$ cat config.mk
export PLATFORM = asap7
export DESIGN_NAME = tec8_datapath_sequencer_flat
export DESIGN_NICKNAME = d
export VERILOG_FILES = /design/src/rtl/tec8_datapath_sequencer_if.sv /design/src/rtl/tec8_datapath_sequencer.sv /design/src/flat_wrapper.sv
export SDC_FILE = /design/constraint.sdc
export NUM_CORES = 2
export LEC_CHECK = 0
export BUFFER_PORTS_ARGS = -buffer_cell BUFx2_ASAP7_75t_R
export CORE_ASPECT_RATIO = 1.4
export CORE_MARGIN = 1
export CORE_UTILIZATION = 45
export CORNER = TC
export CTS_CLUSTER_DIAMETER = 40
export DETAILED_ROUTE_END_ITERATION = 8
export PLACE_DENSITY = 0.71
export SYNTH_ARGS = -nofsm -noshare
export SYNTH_HDL_FRONTEND = slang
export SYNTH_SLANG_ARGS = --single-unit
$ cat constraint.sdc
# times in ps, capacitances in fF
create_clock -name T3 -period 706 [get_ports T3]
set_input_delay 70.6 -clock T3 [delete_from_list [all_inputs] [get_ports T3]]
set_output_delay 70.6 -clock T3 [all_outputs]
set_load 1 [all_outputs]
$ cat src/rtl/tec8_datapath_sequencer_if.sv
// rtl/tec8_datapath_sequencer_if.sv - control word in, status and display out, between controller and datapath
interface tec8_datapath_sequencer_if #(
  parameter int ADDR_W = 8
);
  logic              START;
  logic [7:0]        SD;
  logic              SELCTL, DRW, LPC, PCINC, PCADD, LAR, ARINC, LIR, LDZ, LDC;
  logic              CIN, M, MEMW, ABUS, SBUS, MBUS, STOP, SHORT, LONG;
  logic [3:0]        S;
  logic [3:0]        SEL;

  logic [2:0]        W;
  logic [3:0]        IR;
  logic              C;
  logic              Z;
  logic [7:0]        IR_FULL;
  logic [ADDR_W-1:0] PC_OUT;
  logic [ADDR_W-1:0] AR_OUT;
  logic [7:0]        DBUS;
  logic [7:0]        A_OUT;
  logic [7:0]        B_OUT;
  logic              RUN;

  modport master (
    output START, SD, SELCTL, DRW, LPC, PCINC, PCADD, LAR, ARINC, LIR, LDZ, LDC,
           CIN, M, MEMW, ABUS, SBUS, MBUS, STOP, SHORT, LONG, S, SEL,
    input  W, IR, C, Z, IR_FULL, PC_OUT, AR_OUT, DBUS, A_OUT, B_OUT, RUN
  );

  modport slave (
    input  START, SD, SELCTL, DRW, LPC, PCINC, PCADD, LAR, ARINC, LIR, LDZ, LDC,
           CIN, M, MEMW, ABUS, SBUS, MBUS, STOP, SHORT, LONG, S, SEL,
    output W, IR, C, Z, IR_FULL, PC_OUT, AR_OUT, DBUS, A_OUT, B_OUT, RUN
  );
endinterface

$ cat src/rtl/tec8_datapath_sequencer.sv
// rtl/tec8_datapath_sequencer.sv - TEC-8 execution half: registers, ALU, bus, memory, W1/W2/W3 beat sequencer
module tec8_datapath_sequencer #(
  parameter int ADDR_W = 8
) (
  input  logic                          T3,
  input  logic                          CLR,
  tec8_datapath_sequencer_if.slave      bus
);

  localparam logic [2:0] W1 = 3'b001;
  localparam logic [2:0] W2 = 3'b010;
  localparam logic [2:0] W3 = 3'b100;
  localparam int         DEPTH = 2 ** ADDR_W;

  logic [7:0]        r_q [4];
  logic [7:0]        r_d [4];
  logic [ADDR_W-1:0] pc_q, pc_d;
  logic [ADDR_W-1:0] ar_q, ar_d;
  logic [7:0]        ir_q, ir_d;
  logic              c_q, c_d;
  logic              z_q, z_d;
  logic [2:0]        w_q, w_d;
  logic              run_q, run_d;

  logic [7:0]        mem_q [DEPTH];

  logic [1:0]        a_idx;
  logic [1:0]        b_idx;
  logic [7:0]        a_val;
  logic [7:0]        b_val;
  logic [7:0]        alu_f;
  logic              alu_cout;
  logic [7:0]        arith_y;
  logic [8:0]        arith_sum;
  logic [7:0]        dbus;
  logic [7:0]        mem_at_ar;
  logic [7:0]        mem_at_pc;
  logic [ADDR_W-1:0] pc_offset;

  // Console select overrides the instruction's register fields.
  assign a_idx = bus.SELCTL ? bus.SEL[3:2] : ir_q[3:2];
  assign b_idx = bus.SELCTL ? bus.SEL[1:0] : ir_q[1:0];
  assign a_val = r_q[a_idx];
  assign b_val = r_q[b_idx];

  assign mem_at_ar = mem_q[ar_q];
  assign mem_at_pc = mem_q[pc_q];

  always_comb begin
    arith_y = 8'h00;
    case (bus.S)
      4'b1001: arith_y = b_val;
      4'b0110: arith_y = ~b_val;
      4'b0000: arith_y = 8'h00;
      4'b1111: arith_y = 8'hFF;
      default: arith_y = 8'h00;
    endcase
  end

  // 74181 carry input is active-low: CIN=0 injects a carry.
  assign arith_sum = {1'b0, a_val} + {1'b0, arith_y} + {8'h00, ~bus.CIN};

  always_comb begin
    alu_f    = 8'h00;
    alu_cout = 1'b0;
    if (bus.M) begin
      case (bus.S)
        4'b1011: alu_f = a_val & b_val;
        4'b1010: alu_f = b_val;
        4'b1111: alu_f = a_val;
        4'b1110: alu_f = a_val | b_val;
        4'b0110: alu_f = a_val ^ b_val;
        4'b0000: alu_f = ~a_val;
        default: alu_f = 8'h00;
      endcase
    end else begin
      alu_f    = arith_sum[7:0];
      alu_cout = arith_sum[8];
    end
  end

  always_comb begin
    dbus = 8'h00;
    if (bus.MBUS)      dbus = mem_at_ar;
    else if (bus.ABUS) dbus = alu_f;
    else if (bus.SBUS) dbus = bus.SD;
  end

  assign pc_offset = {{(ADDR_W-4){ir_q[3]}}, ir_q[3:0]};

  always_comb begin
    r_d   = r_q;
    pc_d  = pc_q;
    ar_d  = ar_q;
    ir_d  = ir_q;
    c_d   = c_q;
    z_d   = z_q;
    w_d   = w_q;
    run_d = run_q;
    if (!run_q) begin
      // The start edge only arms the sequencer; nothing else moves.
      if (bus.START) run_d = 1'b1;
    end else begin
      case (w_q)
        W1:      w_d = bus.SHORT ? W1 : W2;
        W2:      w_d = bus.LONG  ? W3 : W1;
        default: w_d = W1;
      endcase
      if (bus.STOP && (w_d == W1)) run_d = 1'b0;

      if (bus.DRW) r_d[a_idx] = dbus;
      if (bus.LDC) c_d = alu_cout;
      if (bus.LDZ) z_d = (alu_f == 8'h00);

      if (bus.LPC)        pc_d = dbus[ADDR_W-1:0];
      else if (bus.PCADD) pc_d = pc_q + pc_offset;
      else if (bus.PCINC) pc_d = pc_q + {{(ADDR_W-1){1'b0}}, 1'b1};

      if (bus.LAR)        ar_d = dbus[ADDR_W-1:0];
      else if (bus.ARINC) ar_d = ar_q + {{(ADDR_W-1){1'b0}}, 1'b1};

      if (bus.LIR) ir_d = mem_at_pc;
    end
  end

  always_ff @(posedge T3 or posedge CLR) begin
    if (CLR) begin
      for (int i = 0; i < 4; i++) r_q[i] <= 8'h00;
      pc_q  <= '0;
      ar_q  <= '0;
      ir_q  <= 8'h00;
      c_q   <= 1'b0;
      z_q   <= 1'b0;
      w_q   <= W1;
      run_q <= 1'b0;
    end else begin
      r_q   <= r_d;
      pc_q  <= pc_d;
      ar_q  <= ar_d;
      ir_q  <= ir_d;
      c_q   <= c_d;
      z_q   <= z_d;
      w_q   <= w_d;
      run_q <= run_d;
    end
  end

  // Memory keeps its contents across CLR; CLR only suppresses the pending write.
  always_ff @(posedge T3 or posedge CLR) begin
    if (CLR) begin
    end else if (run_q && bus.MEMW) begin
      mem_q[ar_q] <= dbus;
    end
  end

  assign bus.W       = w_q;
  assign bus.IR      = ir_q[7:4];
  assign bus.C       = c_q;
  assign bus.Z       = z_q;
  assign bus.IR_FULL = ir_q;
  assign bus.PC_OUT  = pc_q;
  assign bus.AR_OUT  = ar_q;
  assign bus.DBUS    = dbus;
  assign bus.A_OUT   = a_val;
  assign bus.B_OUT   = b_val;
  assign bus.RUN     = run_q;

endmodule
$ cat src/flat_wrapper.sv
// flat-port wrapper written by rule: the top's interface ports become plain ports
module tec8_datapath_sequencer_flat 
#(
  parameter int ADDR_W = 8
)
  (T3, CLR, bus_START, bus_SD, bus_SELCTL, bus_DRW, bus_LPC, bus_PCINC, bus_PCADD, bus_LAR, bus_ARINC, bus_LIR, bus_LDZ, bus_LDC, bus_CIN, bus_M, bus_MEMW, bus_ABUS, bus_SBUS, bus_MBUS, bus_STOP, bus_SHORT, bus_LONG, bus_S, bus_SEL, bus_W, bus_IR, bus_C, bus_Z, bus_IR_FULL, bus_PC_OUT, bus_AR_OUT, bus_DBUS, bus_A_OUT, bus_B_OUT, bus_RUN);
  tec8_datapath_sequencer_if #(.ADDR_W(ADDR_W)) bus_i ();
  input  logic T3;
  input  logic CLR;
  input wire logic [$bits(bus_i.START)-1:0] bus_START;
  input wire logic [$bits(bus_i.SD)-1:0] bus_SD;
  input wire logic [$bits(bus_i.SELCTL)-1:0] bus_SELCTL;
  input wire logic [$bits(bus_i.DRW)-1:0] bus_DRW;
  input wire logic [$bits(bus_i.LPC)-1:0] bus_LPC;
  input wire logic [$bits(bus_i.PCINC)-1:0] bus_PCINC;
  input wire logic [$bits(bus_i.PCADD)-1:0] bus_PCADD;
  input wire logic [$bits(bus_i.LAR)-1:0] bus_LAR;
  input wire logic [$bits(bus_i.ARINC)-1:0] bus_ARINC;
  input wire logic [$bits(bus_i.LIR)-1:0] bus_LIR;
  input wire logic [$bits(bus_i.LDZ)-1:0] bus_LDZ;
  input wire logic [$bits(bus_i.LDC)-1:0] bus_LDC;
  input wire logic [$bits(bus_i.CIN)-1:0] bus_CIN;
  input wire logic [$bits(bus_i.M)-1:0] bus_M;
  input wire logic [$bits(bus_i.MEMW)-1:0] bus_MEMW;
  input wire logic [$bits(bus_i.ABUS)-1:0] bus_ABUS;
  input wire logic [$bits(bus_i.SBUS)-1:0] bus_SBUS;
  input wire logic [$bits(bus_i.MBUS)-1:0] bus_MBUS;
  input wire logic [$bits(bus_i.STOP)-1:0] bus_STOP;
  input wire logic [$bits(bus_i.SHORT)-1:0] bus_SHORT;
  input wire logic [$bits(bus_i.LONG)-1:0] bus_LONG;
  input wire logic [$bits(bus_i.S)-1:0] bus_S;
  input wire logic [$bits(bus_i.SEL)-1:0] bus_SEL;
  output wire logic [$bits(bus_i.W)-1:0] bus_W;
  output wire logic [$bits(bus_i.IR)-1:0] bus_IR;
  output wire logic [$bits(bus_i.C)-1:0] bus_C;
  output wire logic [$bits(bus_i.Z)-1:0] bus_Z;
  output wire logic [$bits(bus_i.IR_FULL)-1:0] bus_IR_FULL;
  output wire logic [$bits(bus_i.PC_OUT)-1:0] bus_PC_OUT;
  output wire logic [$bits(bus_i.AR_OUT)-1:0] bus_AR_OUT;
  output wire logic [$bits(bus_i.DBUS)-1:0] bus_DBUS;
  output wire logic [$bits(bus_i.A_OUT)-1:0] bus_A_OUT;
  output wire logic [$bits(bus_i.B_OUT)-1:0] bus_B_OUT;
  output wire logic [$bits(bus_i.RUN)-1:0] bus_RUN;
  assign bus_i.START = bus_START;
  assign bus_i.SD = bus_SD;
  assign bus_i.SELCTL = bus_SELCTL;
  assign bus_i.DRW = bus_DRW;
  assign bus_i.LPC = bus_LPC;
  assign bus_i.PCINC = bus_PCINC;
  assign bus_i.PCADD = bus_PCADD;
  assign bus_i.LAR = bus_LAR;
  assign bus_i.ARINC = bus_ARINC;
  assign bus_i.LIR = bus_LIR;
  assign bus_i.LDZ = bus_LDZ;
  assign bus_i.LDC = bus_LDC;
  assign bus_i.CIN = bus_CIN;
  assign bus_i.M = bus_M;
  assign bus_i.MEMW = bus_MEMW;
  assign bus_i.ABUS = bus_ABUS;
  assign bus_i.SBUS = bus_SBUS;
  assign bus_i.MBUS = bus_MBUS;
  assign bus_i.STOP = bus_STOP;
  assign bus_i.SHORT = bus_SHORT;
  assign bus_i.LONG = bus_LONG;
  assign bus_i.S = bus_S;
  assign bus_i.SEL = bus_SEL;
  assign bus_W = bus_i.W;
  assign bus_IR = bus_i.IR;
  assign bus_C = bus_i.C;
  assign bus_Z = bus_i.Z;
  assign bus_IR_FULL = bus_i.IR_FULL;
  assign bus_PC_OUT = bus_i.PC_OUT;
  assign bus_AR_OUT = bus_i.AR_OUT;
  assign bus_DBUS = bus_i.DBUS;
  assign bus_A_OUT = bus_i.A_OUT;
  assign bus_B_OUT = bus_i.B_OUT;
  assign bus_RUN = bus_i.RUN;
  tec8_datapath_sequencer #(.ADDR_W(ADDR_W)) u_core (.T3(T3), .CLR(CLR), .bus(bus_i));
endmodule
Word level (Yosys, flattened, before mapping)
Memory sizes are Yosys's and may differ from the RTL's. A register that Yosys moved wholly into a read port is not among the register bits.
Index checks and enable logic that the tools add are counted.
- add/sub/neg operators: 5
- $lt $le $gt $ge: 3
- eq/ne operators: 9
- mux-type cells: 32
- bitwise operators: 8
- reductions and logical operators: 15
- operators with widths (cell ; count):
    two-way mux 8 bit ; 14
    one-hot mux 8 bit (6 select lines) ; 1
    binary-select mux 8 bit (select 2 bit) ; 2
    bitwise mux 32 bit ; 1
    one-hot mux 8 bit (3 select lines) ; 1
    == test 4 bit, second input constant ; 5
    adder 8 x 1 -> 8 bit, second input constant ; 2
    demux 8 bit (select 2 bit) ; 1
    inverter 8 bit ; 2
    AND reduction 2 bit ; 6
    adder 8 x 8 -> 9 bit ; 1
    adder 9 x 1 -> 9 bit ; 1
    adder 8 bit ; 1
    bitwise AND 8 bit ; 1
    logical NOT 8 bit ; 1
    OR 8 bit ; 1
    XOR 8 bit ; 1
    == test 3 x 1 -> 1 bit, second input constant ; 2
    >= comparator 3 bit, second input constant ; 2
    two-way mux 1 bit ; 6
    two-way mux 2 bit ; 3
    two-way mux 3 bit ; 2
    inverter 2 -> 3 bit ; 2
    one-hot mux 3 bit (2 select lines) ; 1
    other kinds (9) ; 12
- flip-flop bits (word level): 54
- memory bits (writable): 2048
- input bits: 38
- output and inout bits: 58
- logic and storage cells: 83
- memories kept: 1
- memories (memory ; depth ; width ; rd ports ; clocked after memory_dff ; write ports ; RTL line ; text):
    u_core.mem_q ; 256 ; 8 ; 2 ; 1 ; 1 ; tec8_datapath_sequencer.sv:25 ; logic [7:0] mem_q [DEPTH];

Depth between registers and ports, before layout
- depth in word-level cells: 13
- gate-level depth with buffers: 21
- depth with buffers taken out: 16

Worst setup path after synthesis
No wires, ideal clock.
- path kind: input -> output
- from: input port bus_SELCTL
- to: output port bus_DBUS[7]
- arrival: 570.0 ps
- required time: 635.4 ps
- slack: 65.4 ps
- cell stages on the path: 19
- path buffers: 4
- cells stage by stage: BUFx6f -> NAND2x2 -> BUFx2 -> AND3x1 -> AOI211x1 -> NOR2x1 -> OA21x2 -> OA21x2 -> FAx1 -> INVx1 -> AO31x2 -> AND4x1 -> AOI221x1 -> NAND2x1 -> AO221x1 -> AND4x1 -> OA21x2 -> BUFx3 -> BUFx3
- word-level cells in the longest chain between the ends: 12
- elaborated cells on any way between the ends: 22
- classes of those cells: add/sub: 2; mux: 13; bitwise: 7
- ends and longest elaborated chain (item ; RTL line ; text):
    from (decl) ; flat_wrapper.sv:12 ; input wire logic [$bits(bus_i.SELCTL)-1:0] bus_SELCTL;
    two-way mux 2 bit ; tec8_datapath_sequencer.sv:42 ; assign b_idx = bus.SELCTL ? bus.SEL[1:0] : ir_q[1:0];
    inverter 2 -> 3 bit (implied by the code) ; tec8_datapath_sequencer.sv:44 ; assign b_val = r_q[b_idx];
    binary-select mux 8 bit (select 2 bit) ; tec8_datapath_sequencer.sv:44 ;
    two-way mux 8 bit (implied by the code) (2 in series) ; tec8_datapath_sequencer.sv:44 ;
    inverter 8 bit ; tec8_datapath_sequencer.sv:53 ; 4'b0110: arith_y = ~b_val;
    one-hot mux 8 bit (3 select lines) ; tec8_datapath_sequencer.sv:51 ; case (bus.S)
    adder 8 x 8 -> 9 bit ; tec8_datapath_sequencer.sv:61 ; assign arith_sum = {1'b0, a_val} + {1'b0, arith_y} + {8'h00, ~bus.CIN};
    adder 9 x 1 -> 9 bit ; tec8_datapath_sequencer.sv:61 ;
    two-way mux 8 bit * ; tec8_datapath_sequencer.sv:66 ; if (bus.M) begin
    two-way mux 8 bit * ; tec8_datapath_sequencer.sv:85 ; else if (bus.ABUS) dbus = alu_f;
    two-way mux 8 bit * ; tec8_datapath_sequencer.sv:84 ; if (bus.MBUS) dbus = mem_at_ar;
    to (decl) ; flat_wrapper.sv:40 ; output wire logic [$bits(bus_i.DBUS)-1:0] bus_DBUS;
Mark *: on every way between the ends. The rest lies on a longest branch, timed or not. The select of a mux whose other input is x is not followed.

Worst setup path after layout
- from: register u_core.ar_q[0] (netlist: u_core.bus.AR_OUT[0])
- to: output port bus_DBUS[6]
- word-level cells in the longest chain between the ends: 2
- ends and longest elaborated chain (item ; RTL line ; text):
    from (decl) ; tec8_datapath_sequencer.sv:18 ; logic [ADDR_W-1:0] ar_q, ar_d;
    from (signal assigned) ; tec8_datapath_sequencer.sv:139 ; ar_q <= ar_d;
    memory read (256 x 8 bit) ; -- ;
    two-way mux 8 bit ; tec8_datapath_sequencer.sv:84 ;
Every way passes these cells.

==> results <==
- In the layout the commonest cells are 2620 x AO21x1_ASAP7_75t_R, 2281 x NOR2x1_ASAP7_75t_R, 2048 x DFFHQNx1_ASAP7_75t_R.
- The mean instance size in the synthesized netlist is between 0.1 and 0.15 µm².
- In the synthesized netlist the async set-or-reset flop fraction comes to between 2 and 3%.
- The total overflow reported by the global router is 0.
- The pin slew with the least headroom to its limit is 288 ps.
- The CTS H-tree depth is 3.
- The count of state elements after synthesis is between 2000 and 2500.
- Power spread over the standard cell area amounts to roughly 12000 nW/µm².
- The chip width is 55.8 µm.
- The post-route worst setup slack is -56.9 ps.
- For this design the top-level I/O count stands at 96.
- On the final layout, the worst hold slack is ~40 ps.
- The number of antenna diodes in the final layout is 0.
- The number of different library cells used by synthesis comes to 46.
- The checks that failed: negative setup slack.
- Summing all multi-input logic gate instances after layout gives between 1000 and 1500 µm².
- Subtracting the final worst setup slack from the clock period gives 763 ps.
- The most used flip-flop cell after synthesis is DFFHQNx1_ASAP7_75t_R.
- The die height is roughly 77 µm.
- Clock skew on the completed layout was measured at 22.5 ps.
- The critical path in this run is classified as reg -> out.
- The number of buffers added by the clock tree synthesis step is 104.
- For this run, the number of Yosys warnings is 1.
- The area added between synthesis and finish is 3.46%.
- The sequential fraction of the synthesis area is about a third.
- Input and output buffers added on the ports amount to 95.
- In this run the tightest slew margin relative to its limit is between 9 and 10%.
- The total count of max-transition violations in the final report is 0.
- The overall routing resource usage is 14.4%.
- The required time reported for the critical path endpoint is around 640 ps.
- The total negative slack for setup checks is -570 ps.
- Overall power consumption after layout is estimated at 21.9 mW.
- Clock-pin slew was measured on the worst setup and hold paths at approximately 19 ps.
- The biggest cell delay along the critical path is ~80 ps.
- The final layout contains roughly 15000 nets.
- For the worst setup path, the data arrival time is 692 ps.
- The clock drives ~2100 sinks.
- The region available for standard cell placement spans 4040 µm².
- Once placement finished, the instance area stood at about 1800 µm².
- The iteration count of the initial detailed-routing pass is 6.
- In the routed layout, each cell is associated on average with a via count of between 8 and 9.
- The remaining design rule violation count is 0.
- The worst setup path is captured at an output port.
- After detailed routing, the average wire length per cell comes to between 3 and 4 µm.
- The biggest fanout along the worst timing path is 58.
- The clock reaches the later pin of the worst-skew pair after 125 ps.
- The combined flip-flop and latch cell area is about 620 µm².
- The layout has just over 20000 filler cells.
- The final hold violation count is 0.
- Setup repair after global routing could not meet its margin everywhere.
- The total number of placement rows is 278.
- The cell count after synthesis is roughly 16000.
- Leaving out fill and tap cells, the most frequent cell in the layout is AO21x1_ASAP7_75t_R.
- For this configuration, the core starts out at a cell density of a little under half.
- Setup violations remaining at the end of the flow were counted as 89.
- The clock tree from TritonCTS is built.
- The critical path goes through BUFx3, INVx11, BUFx12f, OA211x2, OR3x1, AND3x1, OA21x2, OR5x1, OR4x1, OAI21x1, AOI21x1, BUFx6f, BUFx6f.
- The final weighted congestion of routability-driven global placement is about 0.63.
- The finished cells cover about 1900 µm².
- In the final layout, the share of cells above drive strength 1 is between 20% and 30%.
- The leakage component of the power is approximately 1700 nW.
- The worst setup path is launched from a register.
- For this design, the slowest cell found on the critical path is OA211x2_ASAP7_75t_R.
- The cell area that synthesis handed to floorplanning was 1820 µm².
- The detailed router placed roughly 140k vias in this run.
- The flow ran to the end, but the final reports show violations.
- Clock tree synthesis selected as its root buffer the cell BUFx16f_ASAP7_75t_R.
- Once detail routing completed, the nets flagged for antenna violations numbered 0.
- The post-DP HPWL is approximately 36 mm.
- For this block, the initial DRC count from the detailed router was ~3600.
- The maximum frequency from static timing analysis is roughly 1.3 GHz.
- The min-delay analysis places its worst path in the category in -> reg.
- The maximum root-to-sink buffer count is 3.
- The die covers approximately 4300 µm².
- The first global-routing pass estimated 75.6 mm of wire.
- The via count of the first global-routing pass is 119000.
- Entering global routing, the biggest net connects 98 pins.
- Across the run, the number of max-cap violations was 0.
- The overall routed net length is 54.8 mm.
- The critical path's most frequent cell is BUFx6f_ASAP7_75t_R.
- The worst-case IR drop observed on VDD is 0.00590 V.
- Dividing the final minimum period by the clock period gives 108%.
## cell type report
type / instances / area share, %
multi-input cells: 10900 / 54.5
flip-flops and latches: 2110 / 32.9
repair buffers: 752 / 4.83
inverters: 1334 / 3.12
clock buffers: 170 / 3.10
well taps: 836 / 1.29
tie cells: 62 / 0.144
clock inverters: 22 / 0.119
## logic make-up after synthesis
logic type | after synthesis | synth area share (%)
AOI/OAI and AO/OA | 5015 | 27.8
xor gates and xnor gates | 9 | 0.0791
adders and majority gates | 9 | 0.0887
buffers and inverters | 2832 | 9.60
DFF | 2110 | 34.0
other | 1 | 0.00240
and+or+nand+nor | 5885 | 28.4
## per-stage QoR
step                      util (%)  worst slack [ps]  std cells
after floorplan                  -              65.4      15900
after global placement        44.6              18.8      15800
after detailed placement      44.6              23.7      15800
after CTS                     46.4             -73.3      16100
after global routing          46.8             -57.5      16200
final                         46.8             -56.9      16200
## metal layers
layer	share of wire (%)	wire length [µm]	global-route usage, %
M7	0.26	141	0.297
M4	14	7640	3.87
M5	5.5	2990	4.95
M3	50	27200	30.7
M2	31	16800	30.2
M6	0.17	93	0.152
## registers in the layout, indices dropped and copies added (netlist names)
signal / flops
u_core.mem_q: 2048
u_core.bus.W: 3
u_core.bus.IR_FULL: 8
u_core.bus.AR_OUT: 8
u_core.bus.Z: 1
u_core.bus.PC_OUT: 8
u_core.bus.C: 1
u_core.r_q: 32
u_core.bus.RUN: 1
## cell usage after synthesis, types with 48 or more instances
cell	instances	area [µm²]
BUFx2_ASAP7_75t_R	1286	93.7
DFFASRHQNx1_ASAP7_75t_R	62	23.5
NOR2x1_ASAP7_75t_R	2282	200
BUFx6f_ASAP7_75t_R	48	7.00
OA211x2_ASAP7_75t_R	2036	237
DFFHQNx1_ASAP7_75t_R	2048	597
AO21x1_ASAP7_75t_R	2620	229
AND2x2_ASAP7_75t_R	276	24.1
BUFx3_ASAP7_75t_R	126	11.0
OA21x2_ASAP7_75t_R	235	24.0
AND3x1_ASAP7_75t_R	417	36.5
OR3x1_ASAP7_75t_R	918	80.3
INVx1_ASAP7_75t_R	1328	58.1
NAND2x1_ASAP7_75t_R	1887	165
## critical path: cells and delay by family, from the launching register on
family	cells	cell delay, ps
AND/OR/NAND/NOR	4	176
AO/OA/AOI/OAI	4	142
buffers and inverters	5	127
flip-flops	1	61
## final timing paths
check,startpoint,to,slack (ps),depth (start not counted)
worst max-delay path,u_core.bus.AR_OUT[0],bus_DBUS[6],-57,13
worst min-delay path,bus_LDC,u_core.bus.C,39,7
worst max register to register,u_core.bus.AR_OUT[0],u_core.mem_q[54][4],-8,16
worst min register to register,u_core.bus.IR_FULL[6],u_core.bus.IR_FULL[6],59,1
max in group asynchronous,CLR,u_core.bus.W[0],569,5
min in group asynchronous,CLR,u_core.r_q[3],44,5
## report_power, final
group / internal (mW) / leakage (nW) / switching [mW] / total, mW
logic: 5.91 / 1130 / 6.69 / 12.6
clock network: 1.85 / 95.9 / 1.29 / 3.14
registers: 5.24 / 448 / 0.921 / 6.17
## timing repair
| item | in CTS | in global routing |
|---|---|---|
| endpoints found under the setup margin | 8 | 129 |
| cloned | 17 | 19 |
| setup buffers | 26 | 72 |
| pin swaps | 24 | 47 |
| hold endpoints to repair | 112 | 0 |
| hold buffers | 50 | 0 |
| gates resized for setup | 154 | 88 |
Note: power is estimated with default switching activity, not from simulation.
